[config.mk]
export PLATFORM = ihp-sg13g2
export DESIGN_NAME = fir_channel_scheduler
export DESIGN_NICKNAME = d
export VERILOG_FILES = /design/src/rtl/fir_channel_scheduler.sv
export SDC_FILE = /design/constraint.sdc
export NUM_CORES = 1
export LEC_CHECK = 0
export BUFFER_PORTS_ARGS = -buffer_cell sg13g2_buf_2
export CAP_MARGIN = 20
export CORE_UTILIZATION = 24
export DETAILED_ROUTE_END_ITERATION = 12
export SYNTH_ARGS = -nofsm -noshare
export SYNTH_HDL_FRONTEND = slang
export SYNTH_HIERARCHICAL = 1
export SYNTH_SLANG_ARGS = --single-unit
[constraint.sdc]
create_clock -name MCLK -period 1.5 [get_ports MCLK]
set_input_delay 0.3 -clock MCLK [delete_from_list [all_inputs] [get_ports MCLK]]
set_output_delay 0.3 -clock MCLK [all_outputs]
set_load 0.02 [all_outputs]
[src/rtl/fir_channel_scheduler.sv]
// Round-robin L/R time-sharing of one pipelined FIR, in-order tag return to TX; `FIR_BYPASS_EN adds BYPASS.
// Latency: RX strobe to FIR_IN_VALID >= 2 edges; FIR_OUT_VALID to TX_UPDATE 1 edge.
// Backpressure: 1 sample held per channel while FIR_IN_READY=0 or MAX_INFLIGHT tags out; a newer sample overwrites and flags OVERRUN.

module sched_fifo #(
    parameter int W     = 1,
    parameter int DEPTH = 4,
    localparam int PTR_W = $clog2(DEPTH),
    localparam int CNT_W = PTR_W + 1
) (
    input  logic             mclk,
    input  logic             rst,
    input  logic             push_vld,
    input  logic [W-1:0]     push_dat,
    input  logic             pop_rdy,
    output logic [W-1:0]     head_dat,
    output logic [CNT_W-1:0] count
);
    logic [W-1:0]     mem [DEPTH];
    logic [PTR_W-1:0] wr_ptr;
    logic [PTR_W-1:0] rd_ptr;
    logic             do_push;
    logic             do_pop;

    assign do_push  = push_vld && (count != CNT_W'(DEPTH));
    assign do_pop   = pop_rdy && (count != '0);
    assign head_dat = mem[rd_ptr];

    always_ff @(posedge mclk) begin
        if (rst) begin
            wr_ptr <= '0;
            rd_ptr <= '0;
            count  <= '0;
        end else begin
            if (do_push) begin
                mem[wr_ptr] <= push_dat;
                wr_ptr      <= wr_ptr + PTR_W'(1);
            end
            if (do_pop) begin
                rd_ptr <= rd_ptr + PTR_W'(1);
            end
            count <= count + CNT_W'(do_push) - CNT_W'(do_pop);
        end
    end
endmodule

module fir_channel_scheduler #(
    parameter int DATA_W       = 24,
    parameter int MAX_INFLIGHT = 4
) (
    input  logic              MCLK,
    input  logic              RST,
    input  logic [DATA_W-1:0] LEFT_RX,
    input  logic              LEFT_RX_READY,
    input  logic [DATA_W-1:0] RIGHT_RX,
    input  logic              RIGHT_RX_READY,
    output logic [DATA_W-1:0] FIR_IN,
    output logic              FIR_IN_VALID,
    output logic              FIR_IN_CH,
    input  logic              FIR_IN_READY,
    input  logic [DATA_W-1:0] FIR_OUT,
    input  logic              FIR_OUT_VALID,
`ifdef FIR_BYPASS_EN
    input  logic              BYPASS,
`endif
    output logic [DATA_W-1:0] LEFT_TX,
    output logic [DATA_W-1:0] RIGHT_TX,
    output logic              LEFT_TX_UPDATE,
    output logic              RIGHT_TX_UPDATE,
    output logic [1:0]        OVERRUN,
    output logic              TAG_ERR
);
    localparam int   CNT_W = $clog2(MAX_INFLIGHT) + 1;
    localparam logic CH_L  = 1'b0;
    localparam logic CH_R  = 1'b1;

    logic [DATA_W-1:0] pend_l_dat;
    logic [DATA_W-1:0] pend_r_dat;
    logic              pend_l_vld;
    logic              pend_r_vld;
    logic              last_ch;
    logic              bypass;
    logic [CNT_W-1:0]  tag_cnt;
    logic              tag_head;
    logic              issue_vld;
    logic              issue_ch;
    logic              issue_l;
    logic              issue_r;
    logic              ret_vld;

`ifdef FIR_BYPASS_EN
    assign bypass = BYPASS;
`else
    assign bypass = 1'b0;
`endif

    // Full count blocks issue even if a result pops at the same edge.
    assign issue_vld = !bypass && FIR_IN_READY && (pend_l_vld || pend_r_vld)
                       && (tag_cnt != CNT_W'(MAX_INFLIGHT));
    assign issue_ch  = pend_r_vld && (!pend_l_vld || last_ch == CH_L);
    assign issue_l   = issue_vld && (issue_ch == CH_L);
    assign issue_r   = issue_vld && (issue_ch == CH_R);
    assign ret_vld   = FIR_OUT_VALID && (tag_cnt != '0);

    sched_fifo #(
        .W     (1),
        .DEPTH (MAX_INFLIGHT)
    ) u_tag_fifo (
        .mclk     (MCLK),
        .rst      (RST),
        .push_vld (issue_vld),
        .push_dat (issue_ch),
        .pop_rdy  (FIR_OUT_VALID),
        .head_dat (tag_head),
        .count    (tag_cnt)
    );

    always_ff @(posedge MCLK) begin
        if (RST) begin
            pend_l_dat      <= '0;
            pend_r_dat      <= '0;
            pend_l_vld      <= 1'b0;
            pend_r_vld      <= 1'b0;
            last_ch         <= CH_R;
            FIR_IN          <= '0;
            FIR_IN_VALID    <= 1'b0;
            FIR_IN_CH       <= 1'b0;
            LEFT_TX         <= '0;
            RIGHT_TX        <= '0;
            LEFT_TX_UPDATE  <= 1'b0;
            RIGHT_TX_UPDATE <= 1'b0;
            OVERRUN         <= 2'b00;
            TAG_ERR         <= 1'b0;
        end else begin
            FIR_IN_VALID <= issue_vld;
            if (issue_vld) begin
                FIR_IN    <= issue_ch ? pend_r_dat : pend_l_dat;
                FIR_IN_CH <= issue_ch;
                last_ch   <= issue_ch;
            end

            if (!bypass && LEFT_RX_READY) begin
                pend_l_dat <= LEFT_RX;
                pend_l_vld <= 1'b1;
                if (pend_l_vld && !issue_l) begin
                    OVERRUN[0] <= 1'b1;
                end
            end else if (issue_l) begin
                pend_l_vld <= 1'b0;
            end

            if (!bypass && RIGHT_RX_READY) begin
                pend_r_dat <= RIGHT_RX;
                pend_r_vld <= 1'b1;
                if (pend_r_vld && !issue_r) begin
                    OVERRUN[1] <= 1'b1;
                end
            end else if (issue_r) begin
                pend_r_vld <= 1'b0;
            end

            LEFT_TX_UPDATE  <= 1'b0;
            RIGHT_TX_UPDATE <= 1'b0;
            if (ret_vld && tag_head == CH_L) begin
                LEFT_TX        <= FIR_OUT;
                LEFT_TX_UPDATE <= 1'b1;
            end
            if (ret_vld && tag_head == CH_R) begin
                RIGHT_TX        <= FIR_OUT;
                RIGHT_TX_UPDATE <= 1'b1;
            end
            // Bypass writes come last so they win over a draining result.
            if (bypass && LEFT_RX_READY) begin
                LEFT_TX        <= LEFT_RX;
                LEFT_TX_UPDATE <= 1'b1;
            end
            if (bypass && RIGHT_RX_READY) begin
                RIGHT_TX        <= RIGHT_RX;
                RIGHT_TX_UPDATE <= 1'b1;
            end

            if (FIR_OUT_VALID && tag_cnt == '0) begin
                TAG_ERR <= 1'b1;
            end
        end
    end
endmodule
# Word level (Yosys, flattened, before mapping)
# Memories as Yosys holds them, arrays and structs flattened. A register that Yosys moved wholly into a read port is not among the register bits.
# Index checks and enable logic that the tools add are counted.
[classes] n_addsub=4 n_eq_ne=1 muxes=12 bitwise=3 reduce_logical=23
[ops] cell="$mux W24" count=1
[ops] cell="$logic_and A1 B1 Y1" count=12
[ops] cell="$mux W1" count=9
[ops] cell="$add A2 B1 Y2 const B" count=2
[ops] cell="$mux W2" count=2
[ops] cell="$reduce_and A2 Y1" count=2
[ops] cell="$reduce_bool A2 Y1" count=2
[ops] cell="$add A3 B1 Y3" count=1
[ops] cell="$logic_not A1 Y1" count=3
[ops] cell="$logic_not A3 Y1" count=1
[ops] cell="$ne A3 B3 Y1 const B" count=1
[ops] cell="$not A1 Y1" count=3
[ops] cell="$reduce_bool A3 Y1" count=1
[ops] cell="$sub A3 B1 Y3" count=1
[ops] cell="$logic_or A1 B1 Y1" count=2
[word_totals] ff_bits=137 ramBits=4 in_bits=78 output_inout_bits=79 word_cells=62 memories=1
[mem_list] memory="u_tag_fifo.mem" depth=4 width=1 rd=1 rd_clocked_by_memory_dff=1 write_ports=1 line="19" rtl="logic [W-1:0] mem [DEPTH];"

# Logic depth before layout (Yosys ltp)
# Gate-level depths: netlist (run 1).
[depth] ltp_word=8 depth_mapped=9 ltp_nobuf=7

# By module
# Netlist (run 1), hierarchy kept.
[modules_own_cells] module="fir_channel_scheduler" instances=1 cells_each=653 area_per_inst_um2=10669.6 seq_area_each_um2=6368.5
[modules_own_cells] module="sched_fifo" instances=1 cells_each=63 area_per_inst_um2=1212.0 seq_area_each_um2=636.9

# Least setup slack after synthesis (run 1)
# Ideal clock, no wire load.
[synth_path] path_kind="register -> register" start="register u_tag_fifo.count[1]" end="memory u_tag_fifo.mem[0]" setup_ps=122 arrival_time_ps=1134 required_time_ps=1378 slack_ps=244 path_stages_with_launch=8 path_buffers=1 synth_period_minus_slack_ps=1256 cell_sequence="dfrbpq_1 nor2_2 a21o_1 buf_2 inv_1 o21ai_1 nor4_1 mux2_1"
[synth_between] elab_chain_len=6
[synth_lines] item="start, declared" line="17" rtl="output logic [CNT_W-1:0] count"
[synth_lines] item="start signal, assigned" line="42" rtl="count <= count + CNT_W'(do_push) - CNT_W'(do_pop);"
[synth_lines] item="$ne A3 B3 Y1" line="99" rtl="&& (tag_cnt != CNT_W'(MAX_INFLIGHT));"
[synth_lines] item="$logic_and A1 B1 Y1" line="99"
[synth_lines] item="net issue_vld" line="85" rtl="logic issue_vld;"
[synth_lines] item="$logic_and A1 B1 Y1" line="25" rtl="assign do_push = push_vld && (count != CNT_W'(DEPTH));"
[synth_lines] item="$mux W1" line="35" rtl="if (do_push) begin"
[synth_lines] item="$mux W1" line="30" rtl="if (rst) begin"
[synth_lines] item="$mux W1 (implied by the code)" line="36" rtl="mem[wr_ptr] <= push_dat;"
[synth_lines] item="end, declared" line="19"
# The timed path passes the listed nets, and every way through them passes these cells.

==> results of run 1 <==
## sequential cells by signal (all words and copies together), names as in the netlist, named ones only
signal,flops
pend_l_dat,24
TAG_ERR,1
pend_l_vld,1
u_tag_fifo/count,3
u_tag_fifo/wr_ptr,2
LEFT_TX_UPDATE,1
last_ch,1
pend_r_vld,1
OVERRUN,2
FIR_IN,24
FIR_IN_VALID,1
u_tag_fifo/mem,4
pend_r_dat,24
RIGHT_TX,24
u_tag_fifo/rd_ptr,2
LEFT_TX,24
RIGHT_TX_UPDATE,1
FIR_IN_CH,1
## layer usage
layer | GRT usage, % | part of all wire (%)
Metal4 | 0 | 0.97
Metal5 | 0 | 0.15
Metal2 | 12.3 | 51
Metal3 | 9.27 | 48
## worst max-delay path, cell delays in order (launching register included)
cell      delay (ns)
dfrbpq_1        0.20
mux4_1          0.28
nor3_2          0.32
buf_2           0.22
nand2_1         0.08
a21oi_1         0.08
## worst max-delay path by stage
stage / startpoint / to / slack [ns] / cells after the start
finish: flip-flop / LEFT_TX[5]$_SDFFE_PP0P_ / 0.19 / 5
global route: flip-flop / LEFT_TX[11]$_SDFFE_PP0P_ / 0.05 / 5
CTS: flip-flop / LEFT_TX[4]$_SDFFE_PP0P_ / 0.17 / 5
detailed placement: FIR_IN_READY / u_tag_fifo/mem[0]$_DFFE_PP_ / 0.17 / 7
global placement: FIR_IN_READY / u_tag_fifo/mem[2]$_DFFE_PP_ / 0.19 / 7
floorplan: FIR_IN_READY / u_tag_fifo/mem[0]$_DFFE_PP_ / 0.24 / 7
## cell usage after synthesis (5+ instances only)
cell      number  area share (%)
nor4_1         6            0.55
a21oi_1      107             8.2
nand2b_1       5            0.38
buf_1         31             1.9
nand2_1      218              13
dfrbpq_1     143              59
nand3b_1       6            0.64
buf_2         18             1.4
mux2_1         5            0.76
inv_1         36             1.6
o21ai_1       29             2.2
nor2b_1       28             2.1
nor2_1        33             2.0
a22oi_1       24             2.2
## layout make-up
| cell class | count | area, um^2 |
|---|---|---|
| timing repair buffer | 238 | 2040 |
| inverter | 36 | 196 |
| sequential | 143 | 7010 |
| tie | 143 | 1040 |
| multi-input combinational | 482 | 4140 |
| fill | 3201 | 32700 |
| clock buffer | 49 | 1500 |
| clock inverter | 15 | 81.6 |
## power groups by stage
stage	logic, uW	clock network, uW	registers, uW
2_1_floorplan	293	0	5460
4_1_cts	533	4650	5410
3_5_place_dp	531	0	5450
6_report	534	4580	5410
3_3_place_gp	526	0	5450
5_1_grt	600	4850	5420
## cells by family (layout without fill, tap and decap cells)
logic type,after synthesis,count (layout),share of synthesized area (%)
flip-flops,143,143,59.0
multiplexers,6,6,1.08
AND/OR/NAND/NOR,309,309,20.3
other,2,143,0.122
buffers and inverters,89,338,6.08
AO/OA/AOI/OAI,164,164,13.0
XOR/XNOR,3,3,0.366
## through the flow
stage	hold slack, ns	power (uW)	util [%]	setup slack, ns	cells
6_report	0.105	10500	32.9	0.195	1106
5_1_grt	0.0657	10900	32.9	0.0508	1106
4_1_cts	0.0837	10600	32.9	0.169	1106
3_5_place_dp	0.285	5980	29.6	0.173	1042
3_3_place_gp	0.279	5970	29.6	0.191	1042
2_1_floorplan	0.276	5750	-	0.244	857
==> summary.txt, run 1 <==
Pwr
  – Clock power share: 43.5%
  – Fraction of power consumed by combinational cells: 5.1%
  – Leak pwr: 2.12 uW
  – Cell internal pwr: 8750 uW
  – Power per Cell Area: 657 mW/mm^2
  – Psw: 1770 uW
  – Peak VDD IR: 5.95 mV
  – Sequential share of power: 51.4%
  – Switching share of power: 16.9%

Synthesis
  – Synth Warn #: 4
  – Register bit total from synthesis: 143
  – Sequential area share after synthesis: 59.0%
  – Synth unique cells: 31
  – Post-Syn Instances: 716
  – Predominant post-synthesis flop cell: dfrbpq_1
  – Mapped cell area: 0.0119 mm^2
  – Avg Cell Area, Syn: 16.6 um^2

CTS
  – Clock-pin slew on the worst setup and hold paths: 0.03 ns
  – CTS tree: built
  – Num Clock Sinks: 143
  – Cts bufs inserted: 49
  – Post-CTS Hold Buffers: 0
  – Setup bufs post-CTS: 0
  – Htree depth: 5
  – CTS Buffer Depth: 3
  – CTS root buffer: buf_8
  – Worst skew pair latency: 0.37 ns
  – Post-CTS resize count: 0

Route
  – Drt pass-1 iters: 4
  – Routed wl Metal4: 259 um
  – DRC viols: 0
  – Total routed wirelength: 26,700 um
  – Vias per cell: 5.00
  – Drt first-iter violations: 246
  – WL/cell: 24.1 um
  – Detail Route Antenna Nets: 0
  – Routed length on Metal2: 13,600 um
  – Via count: 5,526
  – Metal3 wire length: 12,800 um

Run status
  – Failing checks: max-fanout violations
  – Outcome: complete, but fails checks

Timing
  – Setup Skew: 0.00667 ns
  – Post-layout min period: 1.31 ns
  – Tightest Pin Transition: 0.356 ns
  – Fmax: 766 MHz
  – Final period util: 87.0%
  – Setup TNS: 0 ns
  – Max-slew violations: 0
  – Relative slew slack: 85.8%
  – Final setup fails: 0
  – Max-fanout violation count: 1
  – Final hold violations: 0
  – RSZ-0062 raised after global routing: no

Worst setup path
  – R2R depth: 5
  – Critical path fanouts, max: 8
  – Type of origin of the critical path: flip-flop
  – Critical path arrival: 1.54 ns
  – Kind of critical path: flip-flop to flip-flop
  – Flop-to-flop setup slack: 0.19 ns
  – Worst path required time: 1.74 ns
  – Worst r2r dst: LEFT_TX[5]$_SDFFE_PP0P_
  – Crit end category: flip-flop

Min path
  – Sink of the worst hold path: pend_r_dat[10]$_SDFFE_PP0P_
  – Hold/Removal Path Class: input pin to flip-flop
  – Worst hold path depth: 3
  – Hold wc startpoint: RIGHT_RX[10]

Finish
  – P&R area growth vs syn: 34.7%
  – Most frequent cells in the layout: 218 x nand2_1, 162 x buf_2, 143 x dfrbpq_1, 143 x tiehi, 107 x a21oi_1
  – Most common cell after layout, fill and taps aside: nand2_1
  – Ant. Diodes: 0
  – Proportion of layout cells with a drive suffix above 1: 19.6%
  – Number of nets in the layout: 1,171
  – Final instance area: 0.0160 mm^2

Floorplan
  – Die ar.: 0.0663 mm^2
  – Tap cells: 0
  – Starting Density: 24.4%
  – Core footprint: 0.0487 mm^2
  – I/O pin total: 157
  – DIE HEIGHT: 258 um
  – Chip width: 258 um
  – Row cnt: 58

GRT
  – Pin count of the biggest net entering global routing: 17
  – First-pass GRT wire length: 40,400 um
  – Global route overflow: 0
  – Total track usage: 5.32%
  – Number of global-route vias before repair: 5,992
  – Initial antenna violation count: 0

Place
  – GP Congestion: 0.530
  – Post-DP Area: 0.0144 mm^2
  – Input/output buffers: 156
  – DP Wirelength: 21,300 um

Run
  – Max-Cap Viols: 0
Power figures use the tool's default switching activity.
==> run 2, diff against run 1 <==
- CORE_UTILIZATION: 24 -> 55
- PLACE_DENSITY: default -> 0.83
==> run 2 against run 1 <==
Effect of this change:
- the flow still finishes with violations (max-fanout violations)
- clock power is 1% lower
- combinational power grew 2%
- first-iteration DRC count rose by 61%
- routed wire length down 6.8%
- largest cell class unchanged
==> summary.txt, run 2 (synthesis results as in run 1) <==
Run status
  – Outcome: complete, but fails checks
  – Failing checks: max-fanout violations

Worst setup path
  – Worst path required time: 1.74 ns
  – Worst r2r dst: u_tag_fifo/mem[3]$_DFFE_PP_
  – CP max stage delay: 0.26 ns
  – Crit-path slowest cell: dfrbpq_1
  – Start of the worst register-to-register path: pend_r_vld$_SDFFE_PP0P_
  – Critical path fanouts, max: 7
  – Critical Path, Cell by Cell: o21ai_1, a21o_1, inv_1, o21ai_1, nor4_1, mux2_1
  – Buf/Inv on CP: 1
  – Critical path's most frequent cell: o21ai_1
  – R2R depth: 6
  – Critical path arrival: 1.64 ns
  – Worst Setup SP: pend_r_vld$_SDFFE_PP0P_
  – Critical path's top delay family: compound AO/OA/AOI/OAI gates
  – Flop-to-flop setup slack: 0.1 ns
  – Crit end category: flip-flop
  – Type of origin of the critical path: flip-flop
  – Kind of critical path: flip-flop to flip-flop

Floorplan
  – Core footprint: 0.0210 mm^2
  – Row cnt: 38
  – I/O pin total: 157
  – Chip width: 182 um
  – DIE HEIGHT: 182 um
  – Die ar.: 0.0331 mm^2
  – Tap cells: 0
  – Starting Density: 56.5%

Route
  – DRC viols: 0
  – Drt pass-1 iters: 5
  – Via count: 5,858
  – Total routed wirelength: 24,800 um
  – Vias per cell: 5.27
  – Drt first-iter violations: 397
  – Detail Route Antenna Nets: 0
  – WL/cell: 22.3 um

CTS
  – CTS Buffer Depth: 3
  – Worst skew pair latency: 0.37 ns
  – Clock-pin slew on the worst setup and hold paths: 0.03 ns
  – Cts bufs inserted: 49
  – Num Clock Sinks: 143
  – CTS root buffer: buf_8
  – Post-CTS Hold Buffers: 0
  – CTS tree: built
  – Htree depth: 5

GRT
  – Global route overflow: 0
  – Number of global-route vias before repair: 5,839
  – First-pass GRT wire length: 38,600 um
  – Initial antenna violation count: 0
  – Pin count of the biggest net entering global routing: 17
  – Total track usage: 10.1%

Finish
  – P&R area growth vs syn: 35.5%
  – Most common cell after layout, fill and taps aside: nand2_1
  – Final instance area: 0.0161 mm^2
  – Number of nets in the layout: 1,177
  – Most frequent cells in the layout: 218 x nand2_1, 159 x buf_2, 143 x dfrbpq_1, 143 x tiehi, 107 x a21oi_1
  – Proportion of layout cells with a drive suffix above 1: 19.6%
  – Ant. Diodes: 0

Pwr
  – Peak VDD IR: 8.04 mV
  – Leak pwr: 0.411 uW
  – Power per Cell Area: 651 mW/mm^2
  – Pwr Total: 10,500 uW

Timing
  – Max-slew violations: 0
  – Hold_ws: 0.112 ns
  – Tightest Pin Transition: 0.401 ns
  – Final period util: 93.5%
  – Fmax: 713 MHz
  – Max-fanout violation count: 1
  – Post-layout min period: 1.40 ns
  – Final Worst Setup Slack: 0.0976 ns
  – Final hold violations: 0
  – Relative slew slack: 84.0%
  – Setup TNS: 0 ns
  – Final setup fails: 0
  – Setup Skew: 0.00858 ns

Min path
  – Worst hold path depth: 3
  – Sink of the worst hold path: pend_r_dat[23]$_SDFFE_PP0P_
  – Hold/Removal Path Class: input pin to flip-flop
  – Hold wc startpoint: RIGHT_RX[23]

Place
  – GP Congestion: 0.515
  – Worst slack, placed: 0.129 ns
  – DP Wirelength: 18,400 um
  – Post-DP Area: 0.0145 mm^2
  – Input/output buffers: 156

Run
  – Max-Cap Viols: 0
run 2: cell types whose count changed in the layout (fill, tap and decap cells not counted):
cell   before  now
buf_8      34   37
buf_1      74   79
buf_2     162  159
buf_4       1    2
run 2: worst register-to-register path, delay by kind of cell, from the launching register on:
family	cells	stage delay (ns)
muxes	1	0.22
AOI/OAI and AO/OA	3	0.47
DFF	1	0.26
and+or+nand+nor	1	0.23
buffers and inverters	1	0.11
run 2: what timing repair did:
item	CTS	global route
endpoints found under the setup margin	0	11
gates resized for setup	0	0
setup buffers	0	1
run 2: per-layer routing:
metal,global-route usage (%),vias to the layer above,wire length [um]
Metal3,14.5,139,10100
Metal5,0,-,0
Metal4,0.177,0,778
Metal2,27.3,2614,14000
Metal1,-,3105,-
run 2: where the power goes:
part / switching [uW] / total [uW] / internal [uW]
clock network: 1350 / 4530 / 3190
registers: 57.4 / 5410 / 5350
logic: 331 / 546 / 214
total: 1730 / 10500 / 8750
run 2: worst max path at each step:
stage / endpoint / slack, ns / cells after the start
after floorplan: u_tag_fifo/mem[0]$_DFFE_PP_ / 0.24 / 7
after global placement: u_tag_fifo/mem[0]$_DFFE_PP_ / 0.18 / 7
after detailed placement: u_tag_fifo/mem[2]$_DFFE_PP_ / 0.13 / 7
after CTS: FIR_IN[7]$_SDFFE_PP0P_ / 0.1 / 5
after global routing: u_tag_fifo/mem[3]$_DFFE_PP_ / -0.03 / 6
final: u_tag_fifo/mem[3]$_DFFE_PP_ / 0.1 / 6
run 2: area by class of cell:
type                            instances  area [um^2]
Inverter                               36          196
Fill cell                             914         4920
Sequential cell                       143         7010
Tie cell                              143         1040
Timing Repair Buffer                  244         2140
Multi-Input combinational cell        482         4140
Clock inverter                         15         81.6
Clock buffer                           49         1500
run 2: per-stage QoR:
step / instances / utilization, %
after floorplan: 857 / -
after global placement: 1047 / 69.0
after detailed placement: 1047 / 69.0
after CTS: 1111 / 76.5
after global routing: 1112 / 76.6
final: 1112 / 76.6
==> run 3, diff against run 2 <==
- CELL_PAD_IN_SITES_DETAIL_PLACEMENT: default -> 2
- CELL_PAD_IN_SITES_GLOBAL_PLACEMENT: default -> 2
- CORE_UTILIZATION: 55 -> 35
- PLACE_DENSITY: 0.83 -> default
- PLACE_DENSITY_LB_ADDON: default -> 0.1
==> run 3 against run 2 <==
Effect of this change:
- the run still ends with max-fanout violations unresolved
- flip-flop and latch count is the same
- worst hold slack lost 0.0073 ns
- core utilization decreased by 28 points
- sequential share of layout area is 0.23 points lower
- routed wire length is 22% higher
- global-route usage is 1.7 points lower
- combinational power grew 4.0%
- final area up 0.54%
- setup slack better by 0.052 ns
- via count fell by 2.1%
- die area increased by 45%
- largest cell class unchanged
- highest routed layer unchanged
==> summary.txt, run 3 (synthesis results as in run 1) <==
Route
  – Routed length on Metal2: 17,400 um
  – DRC viols: 0
  – Via count: 5,735
  – Detail Route Antenna Nets: 0
  – Total routed wirelength: 30,300 um
  – WL/cell: 27.1 um
  – Metal3 wire length: 12,500 um
  – Vias per cell: 5.14
  – Routed wl Metal4: 381 um
  – Drt first-iter violations: 230
  – Drt pass-1 iters: 4

Pwr
  – Clock power share: 43.6%
  – Fraction of power consumed by combinational cells: 5.4%
  – Psw: 1830 uW
  – Sequential share of power: 51.1%
  – Power per Cell Area: 654 mW/mm^2
  – Peak VDD IR: 24.0 mV
  – Cell internal pwr: 8760 uW
  – Leak pwr: 1.13 uW
  – Pwr Total: 10,600 uW
  – Switching share of power: 17.2%

Timing
  – RSZ-0062 raised after global routing: no
  – Setup TNS: 0 ns
  – Max-slew violations: 0
  – Relative slew slack: 82.2%
  – Final hold violations: 0
  – Final period util: 90.0%
  – Fmax: 740 MHz
  – Final setup fails: 0
  – Max-fanout violation count: 1
  – Tightest Pin Transition: 0.445 ns
  – Post-layout min period: 1.35 ns
  – Setup Skew: 0.00639 ns

Place
  – Input/output buffers: 156
  – Post-DP Area: 0.0146 mm^2
  – DP Wirelength: 24,200 um
  – GP Congestion: 0.513
  – Dpl cells: 1,051

Floorplan
  – Tap cells: 0
  – Row cnt: 48
  – I/O pin total: 157
  – DIE HEIGHT: 219 um
  – Starting Density: 35.6%
  – Die ar.: 0.0481 mm^2
  – Core footprint: 0.0334 mm^2
  – Chip width: 219 um

Finish
  – Final cell count without fillers: 1,115
  – Multi-input gate area: 0.00414 mm^2
  – Final instance area: 0.0162 mm^2
  – Ant. Diodes: 0
  – Register Area: 0.00701 mm^2
  – Proportion of layout cells with a drive suffix above 1: 20.2%
  – Most frequent cells in the layout: 218 x nand2_1, 163 x buf_2, 143 x dfrbpq_1, 143 x tiehi, 107 x a21oi_1
  – P&R area growth vs syn: 36.3%
  – Filler cells: 2,203
  – Finished Core Util: 48.5%
  – Most common cell after layout, fill and taps aside: nand2_1
  – Number of nets in the layout: 1,180

GRT
  – Pin count of the biggest net entering global routing: 17
  – Number of global-route vias before repair: 6,373
  – Initial antenna violation count: 0
  – First-pass GRT wire length: 46,300 um
  – Total track usage: 8.44%
  – Global route overflow: 0

CTS
  – CTS Buffer Depth: 3
  – Worst skew pair latency: 0.37 ns
  – Cts bufs inserted: 49
  – Post-CTS Hold Buffers: 0
  – Post-CTS resize count: 0
  – CTS root buffer: buf_8
  – Num Clock Sinks: 143
  – CTS tree: built
  – Setup bufs post-CTS: 0
  – Clock-pin slew on the worst setup and hold paths: 0.03 ns
  – Htree depth: 5

Worst setup path
  – Type of origin of the critical path: flip-flop
  – Worst path required time: 1.74 ns
  – Crit end category: flip-flop
  – Critical path arrival: 1.59 ns
  – Kind of critical path: flip-flop to flip-flop
  – Critical path fanouts, max: 7

Run status
  – Outcome: complete, but fails checks
  – Failing checks: max-fanout violations

Run
  – Max-Cap Viols: 0

Min path
  – Hold/Removal Path Class: input pin to flip-flop
run 3: worst max-delay path, cell delays in order, from the launching register on:
cell and delay [ns]:
dfrbpq_1 0.19, mux4_1 0.27, nand3b_1 0.41, buf_2 0.21, nand2_1 0.06, a21oi_1 0.07
run 3: final cells by class:
| type | count | area share (%) |
|---|---|---|
| clock buffers | 49 | 9.29 |
| clock inverters | 15 | 0.504 |
| inverters | 36 | 1.21 |
| multi-input cells | 482 | 25.6 |
| flip-flops and latches | 143 | 43.3 |
| tie cells | 143 | 6.41 |
| repair buffers | 247 | 13.7 |
run 3: power by group through the flow:
stage / clock network, uW / registers, uW / logic, uW
2_1_floorplan: 0 / 5460 / 293
3_3_place_gp: 0 / 5450 / 539
3_5_place_dp: 0 / 5450 / 561
4_1_cts: 4670 / 5410 / 569
5_1_grt: 4860 / 5420 / 637
6_report: 4610 / 5410 / 568
run 3: routing by layer:
layer	GRT usage, %	vias to the layer above	part of all wire (%)
Metal5	0	-	0
Metal4	0.0549	0	1.3
Metal3	12.6	56	41
Metal2	22.1	2561	57
Metal1	-	3118	-
run 3: metrics by stage:
step / setup WS, ns / hold slack (ns)
after detailed placement: 0.120 / 0.286
after global routing: 0.0255 / 0.0777
after global placement: 0.192 / 0.276
final: 0.149 / 0.105
after floorplan: 0.244 / 0.276
after CTS: 0.0946 / 0.0816
run 3: final timing paths:
path,start,end,slack (ns),depth (start not counted)
min reg2reg,TAG_ERR$_SDFFE_PP0P_,TAG_ERR$_SDFFE_PP0P_,0.29,2
max,flip-flop,LEFT_TX[13]$_SDFFE_PP0P_,0.15,5
min,LEFT_RX[10],pend_l_dat[10]$_SDFFE_PP0P_,0.11,3
max reg2reg,flip-flop,LEFT_TX[13]$_SDFFE_PP0P_,0.15,5
